`config.mk`:
```
export PLATFORM = asap7
export DESIGN_NAME = alsu_seq
export DESIGN_NICKNAME = d
export VERILOG_FILES = /design/src/rtl/alsu_pkg.sv /design/src/rtl/alsu_seq_mult.sv /design/src/rtl/alsu_seq.sv
export SDC_FILE = /design/constraint.sdc
export NUM_CORES = 1
export LEC_CHECK = 0
export ABC_CLOCK_PERIOD_IN_PS = 380
export BUFFER_PORTS_ARGS = -buffer_cell BUFx2_ASAP7_75t_R
export CORE_ASPECT_RATIO = 0.6
export CORE_MARGIN = 1
export CORE_UTILIZATION = 47
export CORNER = BC
export DETAILED_ROUTE_END_ITERATION = 8
export GPL_TIMING_DRIVEN = 0
export PLACE_DENSITY = 0.67
export SYNTH_ARGS = -nofsm -noshare
export SYNTH_HDL_FRONTEND = slang
export SYNTH_SLANG_ARGS = --single-unit
```
`constraint.sdc`:
```
# times in ps, capacitances in fF
create_clock -name clk -period 380 [get_ports clk]
set_clock_uncertainty 10 [all_clocks]
set_input_delay 19 -clock clk [delete_from_list [all_inputs] [get_ports clk]]
set_output_delay 19 -clock clk [all_outputs]
set_load 2 [all_outputs]
```
`src/rtl/alsu_pkg.sv`:
```
// Shared opcode/state encodings and width helper for the sequential ALSU.
package alsu_pkg;

    typedef enum logic [2:0] {
        OP_AND    = 3'd0,
        OP_XOR    = 3'd1,
        OP_ADD    = 3'd2,
        OP_MUL    = 3'd3,
        OP_SHIFT  = 3'd4,
        OP_ROTATE = 3'd5,
        OP_INV6   = 3'd6,
        OP_INV7   = 3'd7
    } opcode_e;

    typedef enum logic {
        IDLE = 1'b0,
        MUL  = 1'b1
    } state_e;

    function automatic int out_w(input int width);
        return 2 * width;
    endfunction

endpackage

```
`src/rtl/alsu_seq_mult.sv`:
```
// Iterative shift-add multiplier: one partial product per cycle, WIDTH cycles.
module alsu_seq_mult
    import alsu_pkg::*;
#(
    parameter int WIDTH = 8
) (
    input  logic                      clk,
    input  logic                      rst,
    input  logic                      start,
    input  logic [WIDTH-1:0]          a,
    input  logic [WIDTH-1:0]          b,
    output logic                      done,
    output logic [out_w(WIDTH)-1:0]   prod
);

    localparam int OUT_W = out_w(WIDTH);
    localparam int CW    = $clog2(WIDTH);

    logic             run_q, run_d;
    logic [CW-1:0]    cnt_q, cnt_d;
    logic [OUT_W-1:0] mcand_q, mcand_d;
    logic [OUT_W-1:0] acc_q, acc_d;
    logic [WIDTH-1:0] mplier_q, mplier_d;
    logic [OUT_W-1:0] sum;

    // prod is the accumulator including the current partial product,
    // so it is final in the cycle done is high.
    always_comb begin
        sum      = acc_q + (mplier_q[0] ? mcand_q : '0);
        done     = run_q && (cnt_q == CW'(WIDTH - 1));
        prod     = sum;
        run_d    = run_q;
        cnt_d    = cnt_q;
        mcand_d  = mcand_q;
        acc_d    = acc_q;
        mplier_d = mplier_q;
        if (start) begin
            run_d    = 1'b1;
            cnt_d    = '0;
            acc_d    = '0;
            mcand_d  = OUT_W'(a);
            mplier_d = b;
        end else if (run_q) begin
            acc_d    = sum;
            mcand_d  = mcand_q << 1;
            mplier_d = mplier_q >> 1;
            cnt_d    = cnt_q + 1'b1;
            if (done) run_d = 1'b0;
        end
    end

    always_ff @(posedge clk or negedge rst) begin
        if (!rst) begin
            run_q    <= 1'b0;
            cnt_q    <= '0;
            mcand_q  <= '0;
            acc_q    <= '0;
            mplier_q <= '0;
        end else begin
            run_q    <= run_d;
            cnt_q    <= cnt_d;
            mcand_q  <= mcand_d;
            acc_q    <= acc_d;
            mplier_q <= mplier_d;
        end
    end

endmodule

```
`src/rtl/alsu_seq.sv`:
```
// Sequential ALSU: single-cycle logic/add/shift ops plus a multi-cycle
// multiply, with a valid/ready request port and an error LED bank.
module alsu_seq
    import alsu_pkg::*;
#(
    parameter int WIDTH          = 8,
    parameter     INPUT_PRIORITY = "A",
    parameter     FULL_ADDER     = "ON",
    parameter int LED_W          = 16
) (
    input  logic                    clk,
    input  logic                    rst,
    input  logic [WIDTH-1:0]        a,
    input  logic [WIDTH-1:0]        b,
    input  logic [2:0]              opcode,
    input  logic                    cin,
    input  logic                    serialin,
    input  logic                    direction,
    input  logic                    red_op_a,
    input  logic                    red_op_b,
    input  logic                    bypass_a,
    input  logic                    bypass_b,
    input  logic                    in_valid,
    output logic                    in_ready,
    output logic [out_w(WIDTH)-1:0] out,
    output logic                    out_valid,
    output logic [LED_W-1:0]        leds,
    output logic                    busy
);

    localparam int OUT_W = out_w(WIDTH);
    localparam bit PRI_A = (INPUT_PRIORITY == "A");
    localparam bit FA_ON = (FULL_ADDER == "ON");

    state_e           state_q, state_d;
    logic [OUT_W-1:0] out_q, out_d;
    logic             valid_q, valid_d;
    logic [LED_W-1:0] leds_q, leds_d;

    logic             accept, start, done;
    logic             byp, red_any, bad;
    logic [WIDTH-1:0] byp_op, red_op;
    logic [WIDTH:0]   sum;
    logic [OUT_W-1:0] prod;
    opcode_e          op;

    alsu_seq_mult #(.WIDTH(WIDTH)) u_mult (
        .clk   (clk),
        .rst   (rst),
        .start (start),
        .a     (a),
        .b     (b),
        .done  (done),
        .prod  (prod)
    );

    assign in_ready  = (state_q == IDLE);
    assign busy      = (state_q == MUL);
    assign out       = out_q;
    assign out_valid = valid_q;
    assign leds      = leds_q;

    always_comb begin
        op      = opcode_e'(opcode);
        accept  = in_valid && in_ready;
        byp     = bypass_a || bypass_b;
        byp_op  = (bypass_a && (!bypass_b || PRI_A)) ? a : b;
        red_any = red_op_a || red_op_b;
        red_op  = (red_op_a && (!red_op_b || PRI_A)) ? a : b;
        bad     = !byp && ((red_any && (opcode >= 3'd2))
                           || (opcode >= 3'd6));
        sum     = {1'b0, a} + {1'b0, b}
                + {{WIDTH{1'b0}}, cin & FA_ON};
        state_d = state_q;
        out_d   = out_q;
        valid_d = 1'b0;
        leds_d  = leds_q;
        start   = 1'b0;
        if (state_q == MUL) begin
            if (done) begin
                out_d   = prod;
                valid_d = 1'b1;
                state_d = IDLE;
            end
        end else if (accept) begin
            valid_d = 1'b1;
            unique case (1'b1)
                byp: out_d = OUT_W'(byp_op);
                bad: begin
                    out_d  = '0;
                    leds_d = ~leds_q;
                end
                default: begin
                    case (op)
                        OP_AND: out_d = red_any ? OUT_W'(&red_op)
                                                : OUT_W'(a & b);
                        OP_XOR: out_d = red_any ? OUT_W'(^red_op)
                                                : OUT_W'(a ^ b);
                        OP_ADD: out_d = OUT_W'(sum);
                        OP_MUL: begin
                            // result register holds until the product lands
                            valid_d = 1'b0;
                            start   = 1'b1;
                            state_d = MUL;
                        end
                        OP_SHIFT: out_d = direction
                            ? {out_q[OUT_W-2:0], serialin}
                            : {serialin, out_q[OUT_W-1:1]};
                        OP_ROTATE: out_d = direction
                            ? {out_q[OUT_W-2:0], out_q[OUT_W-1]}
                            : {out_q[0], out_q[OUT_W-1:1]};
                        default: out_d = out_q;
                    endcase
                end
            endcase
        end
    end

    always_ff @(posedge clk or negedge rst) begin
        if (!rst) begin
            state_q <= IDLE;
            out_q   <= '0;
            valid_q <= 1'b0;
            leds_q  <= '0;
        end else begin
            state_q <= state_d;
            out_q   <= out_d;
            valid_q <= valid_d;
            leds_q  <= leds_d;
        end
    end

endmodule

```
* Word-level counts from Yosys, hierarchy flattened
Index checks and enable logic that the tools add are counted.
W data, S select, Z words.
** Operators by class
- $add $sub $neg :: 4
- Multiply operators :: 0
- Div/mod/pow operators :: 0
- $lt $le $gt $ge :: 2
- Equality and inequality tests :: 7
- Shifts and indexed selects :: 0
- Multiplexer cells :: 33
- Bitwise operators :: 4
- Reductions and logical operators :: 17
** Operators with widths (number)
- $mux W16 :: 10
- $pmux W16 S5 :: 1
- $mux W8 :: 6
- $pmux W16 S2 :: 1
- $add A16 B16 Y16 :: 1
- $not A16 Y16 :: 1
- $mux W1 :: 13
- $add A8 B8 Y9 :: 1
- $add A9 B1 Y9 :: 1
- $eq A3 B3 Y1 const B :: 3
- $and A8 B8 Y8 :: 1
- $reduce_and A8 Y1 :: 1
- $reduce_bool A8 Y1 :: 1
- $reduce_xor A8 Y1 :: 1
- $xor A8 B8 Y8 :: 1
- $eq A3 B2 Y1 const B :: 2
- $mux W3 :: 2
- $reduce_and A3 Y1 :: 2
- $logic_and A1 B1 Y1 :: 4
- $reduce_bool A2 Y1 :: 2
- $add A3 B1 Y3 const B :: 1
- $eq A3 B1 Y1 const B :: 1
- $ge A3 B2 Y1 const B :: 1
- $ge A3 B3 Y1 const B :: 1
- 6 further kinds :: 8
** Storage, ports and cells
- Flip-flop bits (word level) :: 78
- Bits in latches :: 0
- Memory bits (writable) :: 0
- Memory bits (read-only) :: 0
- Bits of input ports :: 29
- Output and inout port bits :: 35
- Word-level logic and storage cells :: 76
- Memories kept :: 0

* Logic depth before layout (Yosys ltp)
Gate-level depths: netlist of the first run.
- Depth in word-level cells :: 9
- Gate-level depth with buffers :: 13

* Hierarchy
A second synthesis of the first run with hierarchy kept.
** Second synthesis, totals
- Cell total of the unflattened synthesis :: 740
- Area, all modules :: 97.978 um2
** Modules (own cells, without submodules)
- alsu_seq_mult :: times used 1, cells each 401, area each 54.471 um2, seq. area each 16.680 um2
- alsu_seq :: times used 1, cells each 339, area each 43.507 um2, seq. area each 12.889 um2

* Worst setup path before layout of the first run
No wires, ideal clock.
- Path kind :: register to register
- Start point :: reg u_mult.mplier_q[0]
- End point :: reg out_q[10] (netlist: out[10])
- Setup time :: 15.2 ps
- Arrival :: 311.1 ps
- Data required time :: 354.8 ps
- Slack :: 43.7 ps
- Cell stages (with the launch flop) :: 14
- Clock period less this slack :: 336.3 ps
- Cell sequence :: DFFASRHQNx1 BUFx6f BUFx3 BUFx3 BUFx2 NOR2x1 FAx1 OR3x1 OA33x2 OAI21x1 AO21x1 XNOR2x2 OA211x2 AOI21x1
** Between the ends
- Word-level cells in the longest chain between the ends :: 4
** RTL lines
- start, declared :: line alsu_seq_mult.sv:23 : logic [WIDTH-1:0] mplier_q, mplier_d;
- start signal, assigned :: line alsu_seq_mult.sv:64 : mplier_q <= mplier_d;
- $mux W16 :: line alsu_seq_mult.sv:29 : sum = acc_q + (mplier_q[0] ? mcand_q : '0);
- $add A16 B16 Y16 :: line alsu_seq_mult.sv:29
- $mux W16 :: line alsu_seq.sv:80 : if (done) begin
- $mux W16 :: line alsu_seq.sv:79 : if (state_q == MUL) begin
- end signal, assigned :: line alsu_seq.sv:127 : out_q <= out_d;
- end, declared :: line alsu_seq.sv:36 : logic [OUT_W-1:0] out_q, out_d;
Every way passes these cells. The select of a mux whose other input is x is not followed.
A chain may end at the register's enable or synchronous reset.

* Worst setup path after layout of the first run
Ends and elaborated chain as after synthesis.

==> results of run 1 <==
## registers in the layout (all words and copies together) (netlist names)
signal	cells
busy	1
leds	16
out	16
out_valid	1
u_mult.acc_q	16
u_mult.cnt_q	3
u_mult.mcand_q	16
u_mult.mplier_q	8
u_mult.run_q	1
## through the flow
step / area [sq um] / instances / setup WS, ps / util, % / total power, uW
global route: 106 / 972 / 11.2 / 54.1 / 2790
finish: 106 / 972 / 18.9 / 54.1 / 2700
floorplan: 96.5 / 801 / 43.7 / - / 2210
global placement: 102 / 928 / 10.4 / 52.2 / 2470
detailed placement: 102 / 928 / 8.55 / 52.2 / 2480
CTS: 106 / 972 / 5.30 / 54.1 / 2700
## final cells by class
cell class / count / share of cell area [%]
Timing Repair Buffer: 77 / 5.29
Clock buffer: 15 / 1.58
Sequential cell: 78 / 27.9
Tap cell: 80 / 2.20
Multi-Input combinational cell: 500 / 52.1
Tie cell: 78 / 3.22
Buffer: 59 / 4.22
Inverter: 85 / 3.51
## placed cells by master, fill, tap and decap left out, types with 18 or more instances in the layout
cell type / instances
OR2x2: 22
AO221x1: 18
NOR2x1: 46
XNOR2x2: 64
NAND2x1: 52
DFFASRHQNx1: 78
OA21x2: 21
INVx1: 85
OR3x1: 18
BUFx2: 132
TIEHIx1: 78
OA211x2: 42
AO21x1: 88
AND2x2: 31
## synth_stat cells (5+ instances only)
cell         count  share of area (%)
OAI21x1          8                1.0
MAJx2           13                1.8
AND3x1          13                1.2
OR3x1           18                1.7
OR2x2           22                2.1
AO21x1          88                8.3
OA211x2         42                5.3
NOR2x1          46                4.3
OA21x2          21                2.3
AO221x1         18                2.8
NAND2x1         52                4.9
XOR2x2           9                1.5
AOI21x1          8                1.0
DFFASRHQNx1     78                 32
BUFx3            7               0.66
INVx1           85                4.0
XNOR2x2         64                 11
AND2x2          31                2.9
OR4x1            5               0.55
BUFx2           52                4.1
AO32x1           8                1.0
## layer usage
metal,global-route usage (%),wire length (microns)
M7,0,0
M6,0,0
M5,2.26,46
M4,3.18,299
M3,18.5,966
M2,28.9,967
## power by group through the flow
stage / clock (uW) / sequential, uW / combinational (uW)
2_1_floorplan: 0 / 647 / 1570
3_3_place_gp: 0 / 664 / 1800
3_5_place_dp: 0 / 666 / 1820
4_1_cts: 215 / 657 / 1830
5_1_grt: 225 / 668 / 1900
6_report: 213 / 658 / 1830
## final timing paths
check / from / cells after the start / to
worst min register to register: out[11] / 1 / out[11]
max in group asynchronous: rst / 1 / u_mult.acc_q[4]
worst max register to register: u_mult.mplier_q[0] / 12 / out[10]
min in group clk: b[4] / 4 / u_mult.mplier_q[4]
worst max-delay path: u_mult.mplier_q[0] / 12 / out[10]
worst min-delay path: rst / 1 / u_mult.mcand_q[14]
## cells by family (layout without fill, tap and decap cells)
logic type	count (synthesis)	count (layout)
xor gates and xnor gates	74	74
DFF	78	78
AOI/OAI and AO/OA	212	212
buffers and inverters	145	236
other	1	78
and+or+nand+nor	197	197
adders and majority gates	17	17
## repair_timing
item	in CTS	in global routing
hold endpoints to repair	15	1
hold buffers	29	1
setup endpoints to repair	0	3
## worst max-delay path, stage by stage, from the launching register on
cell,delay [ps]
DFFASRHQNx1,45
BUFx6f,18
BUFx3,22
BUFx3,32
NOR2x1,19
FAx1,25
OR3x1,24
OA33x2,27
OAI21x1,15
AO21x1,33
XNOR2x2,34
OA211x2,24
AOI21x1,9
==> reports/metrics.cfg, run 1 <==
[setup_path]
r2r_setup_slack_ps = 19
cp-start-kind = register
crit_fanout = 19
cp-end-kind = register
critPathKind = register to register
worstPathArrival_ps = 386
required_ps = 405

[pwr]
p_sw_uw = 1090
seqPwrFrac_pct = 24.3
pwr-share-comb_pct = 67.8
internal_power_uw = 1610
power.leakage_uw = 0.0599
cellPowerDensity_mw_per_mm2 = 25500
swShare_pct = 40.3
ir_worst_vdd_uv = 6780
power_frac_clock_pct = 7.9

[route]
first_iter_violations = 160
route.detailed.drc = 0
post_drt_wl_per_cell_microns = 2.34
ant_nets = 0
drt_pass1_iterations = 4
totalWireLength_microns = 2280
via_count = 7483
drt-vias-per-instance = 7.70

[timing]
worst_pin_slew_ps = 291
setup-violations-final = 0
rsz0062_at_grt = false
min_period_ps = 361
fin_crit_sh_pct = 95.0
slew_viol_final = 0
final.setup.tns_ps = 0
hold_ws_ps = 6.72
fmax_ghz = 2.77
final_hold_viol_count = 0
relSlewSlack_pct = 8.96

[synthesis]
synth-main-ff-cell = DFFASRHQNx1
ys_seq_area_share_pct = 31.7
synthXorXnorAreaFrac_pct = 12.8
synthSimpleGateAreaFrac_pct = 18.9
yosys_warnings = 1
ys_async_sr_fraction_pct = 100
synthAdderAreaFrac_pct = 2.71
synth.distinct_cells = 41
synth_area_sq_um = 93.1
synth_compound_area_share_pct = 25.0
synth-seq-cells = 78
syn_area_per_cell_sq_um = 0.129
synth_comb_area_leader = compound AO/OA/AOI/OAI gates
postSynthCellCount = 724

[die]
io_pins = 64
die_h_microns = 12.9
fp.dieArea_sq_um = 260
initial_core_util_pct = 47.5
core_sq_um = 196
rows = 40
chipWidth_microns = 20.2

[finish]
area_delta_synth_final_pct = 13.9
multi_input_area_sq_um = 55.3
seqCellArea_sq_um = 29.6
drive_above_1_share_pct = 40.9
n_antenna_cell = 0
nNetsFinal = 921
nFillCells = 1076

[cts]
clock-root-buffer = BUFx4
cts_setup_buffers = 0
htreeDepth = 3
ctsResizeCount = 0
clkLatencyLatePin_ps = 50
cts_buffers = 9
clk_transition_reported_paths_ps = 18
cts_tree = built
clockBufferDepth = 2
cts_num_sinks = 78

[min_path]
hp-class = primary input to async pin

[place]
place_congestion = 0.601
hpwl_microns = 1720
port_buffers = 47

[grt]
grt_max_degree = 79
grt.total_usage_pct = 10.7
grt_first_pass_wirelength_microns = 3500
grt_pass1_vias = 6543
grt_overflow = 0

[flow_run]
cap_violations = 0

[outcome]
status = finished, final reports clean

Note: power is estimated with default switching activity, not from simulation.
==> run 2: changes to the inputs <==
ABC_CLOCK_PERIOD_IN_PS = 300   (was 380)
PLACE_DENSITY = 0.7   (was 0.67)
clock period = 300 ps   (was 380 ps; I/O delays follow)
==> run 2 against run 1 <==
Cell area up 1.8%. Die area did not move. The run now ends with negative setup slack unresolved. Highest routed layer unchanged. Non-clock buffer count increased by 15.
==> reports/metrics.cfg, run 2 (synthesis gave the netlist of run 1 again) <==
[outcome]
status = finished, violations left
violations = negative setup slack

[timing]
slew_viol_final = 0
relSlewSlack_pct = 15.8
setup_slack_ps = -4.02
rsz0062_at_grt = true
worst_pin_slew_ps = 270
fmax_ghz = 3.29
min_period_ps = 304
fin_crit_sh_pct = 101
final_hold_viol_count = 0
setup-violations-final = 3

[route]
wl_m2_microns = 910
ant_nets = 0
totalWireLength_microns = 2200
drt_pass1_iterations = 4
route.detailed.drc = 0
m3_length_microns = 911
via_count = 7394
highest_layer = M5
wl_m4_microns = 346
post_drt_wl_per_cell_microns = 2.23
drt-vias-per-instance = 7.48
first_iter_violations = 244

[place]
hpwl_microns = 1680
place_congestion = 0.586
place_area_sq_um = 103
port_buffers = 47

[pwr]
ir_worst_vdd_uv = 8510
p_sw_uw = 1410
seqPwrFrac_pct = 23.8
power_frac_clock_pct = 7.4
internal_power_uw = 2090
power.leakage_uw = 0.0617
swShare_pct = 40.2
cellPowerDensity_mw_per_mm2 = 32400
pwr-share-comb_pct = 68.9

[die]
io_pins = 64
rows = 40
initial_core_util_pct = 47.5
fp.dieArea_sq_um = 260
core_sq_um = 196
chipWidth_microns = 20.2
die_h_microns = 12.9

[setup_path]
critPathKind = register to register
crit_fanout = 5
required_ps = 326
cp-end-kind = register
worstPathArrival_ps = 330
cp-start-kind = register

[cts]
clockBufferDepth = 2
cts_tree = built
cts_num_sinks = 78
cts_buffers = 9
clk_transition_reported_paths_ps = 19
clkLatencyLatePin_ps = 49
htreeDepth = 3
clock-root-buffer = BUFx4

[grt]
grt_pass1_vias = 6429
grt_overflow = 0
grt_first_pass_wirelength_microns = 3400
grt.total_usage_pct = 10.3
grt_max_degree = 79

[flow_run]
cap_violations = 0

[finish]
seqCellArea_sq_um = 29.6
n_antenna_cell = 0
area_delta_synth_final_pct = 15.9
mostFrequentLayoutCells = BUFx2, AO21x1, INVx1
stdcell_area_sq_um = 108
drive_above_1_share_pct = 42.4
final_core_util_pct = 55.1
nFillCells = 1112
nNetsFinal = 936
multi_input_area_sq_um = 55.4
final_common_cell = BUFx2

[min_path]
hp-class = primary input to register

[run 2: what timing repair did]
action                     4_1_cts  5_1_grt
resized for setup                4        1
setup endpoints to repair       12        9
hold endpoints to repair        16        0
pin swaps                       14        5
hold buffers                    31        0
setup buffers                   12        2
[run 2: worst paths after layout]
check                                   start                 end  slack [ps]  depth (start not counted)
max                        u_mult.mplier_q[0]             out[15]          -4                         12
min                                      b[2]  u_mult.mplier_q[2]           3                          4
max reg2reg                u_mult.mplier_q[0]             out[15]          -4                         12
min reg2reg                           out[11]             out[11]          30                          1
max in group asynchronous                 rst   u_mult.mcand_q[5]         214                          1
min in group asynchronous                 rst             leds[5]           9                          1
[run 2: worst max-delay path: stages, from the launching register on]
cell and delay, ps:
DFFASRHQNx1 44, BUFx6f 17, BUFx6f 14, OR2x2 16
XNOR2x2 25, OR4x1 26, OA211x2 23, AO31x2 18
OR3x1 20, AND4x2 14, AO221x1 23, XNOR2x1 15
AO221x2 23
[run 2: area by class of cell]
cell class | instances | share of cell area (%)
clock buffer | 10 | 1.01
timing repair buffer | 92 | 6.46
inverter | 85 | 3.46
buffer | 59 | 4.47
clock inverter | 6 | 0.500
sequential | 78 | 27.4
multi-input combinational | 500 | 51.4
tie | 78 | 3.16
tap | 80 | 2.16
[run 2: power by group through the flow]
stage	logic, uW	clock network, uW	registers (uW)
global route	2510	271	843
finish	2410	257	832
CTS	2390	260	831
detailed placement	2320	0	846
global placement	2310	0	843
floorplan	2010	0	821
[run 2: stage by stage]
stage | setup WS, ps | instances | hold WS [ps] | TNS, ps | total power (uW)
floorplan | 0.269 | 801 | -11.9 | 0 | 2840
global placement | -22.0 | 928 | 29.4 | -88.2 | 3150
detailed placement | -23.4 | 928 | 29.7 | -92.3 | 3170
CTS | -1.38 | 986 | 1.41 | -2.78 | 3480
global route | -11.4 | 988 | 2.07 | -48.6 | 3620
finish | -4.02 | 988 | 3.42 | -6.95 | 3500
[run 2: layer usage]
metal,GRT usage (%),vias to the layer above
M1,-,2710
M4,4.10,52
M2,28.1,4039
M6,0,0
M3,17.4,593
M5,1.45,0
M7,0,-
==> run 3: changes to the inputs <==
ABC_AREA = 0   (was default)
CORE_UTILIZATION = 39   (was 47)
PLACE_DENSITY = default   (was 0.7)
==> run 3 against run 2 <==
Critical path depth unchanged. Final cell count up 1.9%. Combinational power about the same. Clock power up 7.8%. Register-to-register slack about the same. Cell area up 1.6%. Core utilization down 8.6 points. Routed wire length up 6.2%. Setup slack better by 0.73 ps. Sequential power about the same. Maximum frequency up 0.24%. The run still ends with negative setup slack unresolved.
==> reports/metrics.cfg, run 3 (synthesis gave the netlist of run 1 again) <==
[route]
m3_length_microns = 914
wl_m4_microns = 293
totalWireLength_microns = 2340
route.detailed.drc = 0
first_iter_violations = 201
wl_m2_microns = 1070
via_count = 7414
drt-vias-per-instance = 7.36
ant_nets = 0
post_drt_wl_per_cell_microns = 2.32
drt_pass1_iterations = 4

[timing]
final_hold_viol_count = 0
relSlewSlack_pct = 81.9
fmax_ghz = 3.30
worst_pin_slew_ps = 57.9
min_period_ps = 303
rsz0062_at_grt = true
final.setup.tns_ps = -6.79
setup_slack_ps = -3.29
fin_crit_sh_pct = 101
hold_ws_ps = 4.00
setup-violations-final = 3
slew_viol_final = 0

[place]
place_area_sq_um = 103
port_buffers = 47
place_congestion = 0.578
hpwl_microns = 1750

[die]
die_h_microns = 14.0
chipWidth_microns = 22.0
initial_core_util_pct = 39.5
core_sq_um = 236
io_pins = 64
rows = 44
fp.dieArea_sq_um = 307

[setup_path]
critPathKind = register to register
slowest_stage = DFFASRHQNx1
required_ps = 327
path_cells = BUFx6f -> BUFx6f -> OR2x2 -> XNOR2x2 -> OR4x1 -> OA211x2 -> AO31x2 -> OR3x1 -> AND4x2 -> AO221x1 -> XNOR2x1 -> AO221x2
cp-start-kind = register
worstPathArrival_ps = 330
crit_fanout = 5
cp-end-kind = register
cp_slowest_stage_delay_ps = 44
critPathMostFrequentCell = BUFx6f

[finish]
nNetsFinal = 948
nFillCells = 1274
final_common_cell = BUFx2
drive_above_1_share_pct = 43.2
stdcell_area_sq_um = 110
n_antenna_cell = 0
seqCellArea_sq_um = 29.6
mostFrequentLayoutCells = BUFx2, AO21x1, INVx1
multi_input_area_sq_um = 55.4
area_delta_synth_final_pct = 17.8

[grt]
grt_max_degree = 79
grt.total_usage_pct = 9.30
grt_overflow = 0
grt_first_pass_wirelength_microns = 3510
grt_pass1_vias = 6296

[cts]
clock-root-buffer = BUFx4
cts_num_sinks = 78
htreeDepth = 3
clkLatencyLatePin_ps = 50
clk_transition_reported_paths_ps = 18
cts_buffers = 9
cts_tree = built
clockBufferDepth = 2

[pwr]
ir_worst_vdd_uv = 9310
cellPowerDensity_mw_per_mm2 = 32300
power.leakage_uw = 0.0631

[min_path]
hp-class = primary input to register

[outcome]
violations = negative setup slack
status = finished, violations left

[flow_run]
cap_violations = 0

run 3: cell count changes in the layout (fill, tap and decap cells not counted), sizes merged:
cell / change
BUF: +15
INV: -4
run 3: per-layer routing:
| metal | global-route usage, % | share of wire [%] | up-vias |
|---|---|---|---|
| M7 | 0 | 0 | - |
| M6 | 0 | 0 | 0 |
| M5 | 1.96 | 2.3 | 2 |
| M4 | 3.41 | 13 | 65 |
| M3 | 14.6 | 39 | 503 |
| M2 | 25.9 | 46 | 4110 |
| M1 | - | - | 2734 |
run 3: worst max-delay path: cells and delay by family (launching register included):
kind                   cells  cell delay (ps)
buffers and inverters      2               31
AO/OA/AOI/OAI              4               86
XOR/XNOR                   2               39
flip-flops                 1               44
AND/OR/NAND/NOR            4               76
run 3: path summary, 6_finish.rpt:
path	startpoint	slack, ps	cells after the start	end
worst min-delay path	a[4]	4	4	u_mult.mcand_q[4]
worst max register to register	u_mult.mplier_q[0]	-3	12	out[15]
worst max-delay path	u_mult.mplier_q[0]	-3	12	out[15]
min in group asynchronous	rst	8	6	u_mult.mcand_q[4]
worst min register to register	out[11]	30	1	out[11]
max in group asynchronous	rst	191	8	u_mult.mcand_q[11]
run 3: through the flow:
step | setup WS (ps) | cells | total power (uW) | utilization, %
finish | -3.29 | 1007 | 3540 | 46.5
floorplan | 0.269 | 801 | 2840 | -
detailed placement | -24.7 | 936 | 3180 | 43.7
global route | -10.5 | 1007 | 3670 | 46.5
global placement | -24.5 | 936 | 3170 | 43.7
CTS | -3.06 | 991 | 3510 | 45.7
run 3: cell type report:
| type | count | share of cell area (%) |
|---|---|---|
| clock buffers | 13 | 1.44 |
| plain buffers | 59 | 4.40 |
| tie cells | 78 | 3.11 |
| well taps | 88 | 2.34 |
| multi-input cells | 500 | 50.5 |
| inverters | 85 | 3.42 |
| repair buffers | 104 | 7.67 |
| flip-flops and latches | 78 | 27.0 |
| clock inverters | 2 | 0.160 |
run 3: power by group:
group          switching (uW)  total [uW]  internal [uW]
Clock                     145         277            132
Combinational            1090        2430           1340
Sequential                166         831            665
Total                    1400        3540           2140
run 3: what timing repair did:
action / CTS / global route
hold endpoints to repair: 16 / 41
endpoints found under the setup margin: 14 / 8
gates resized for setup: 4 / 1
hold buffers: 31 / 5
setup buffers: 10 / 9
pin swaps: 12 / 5
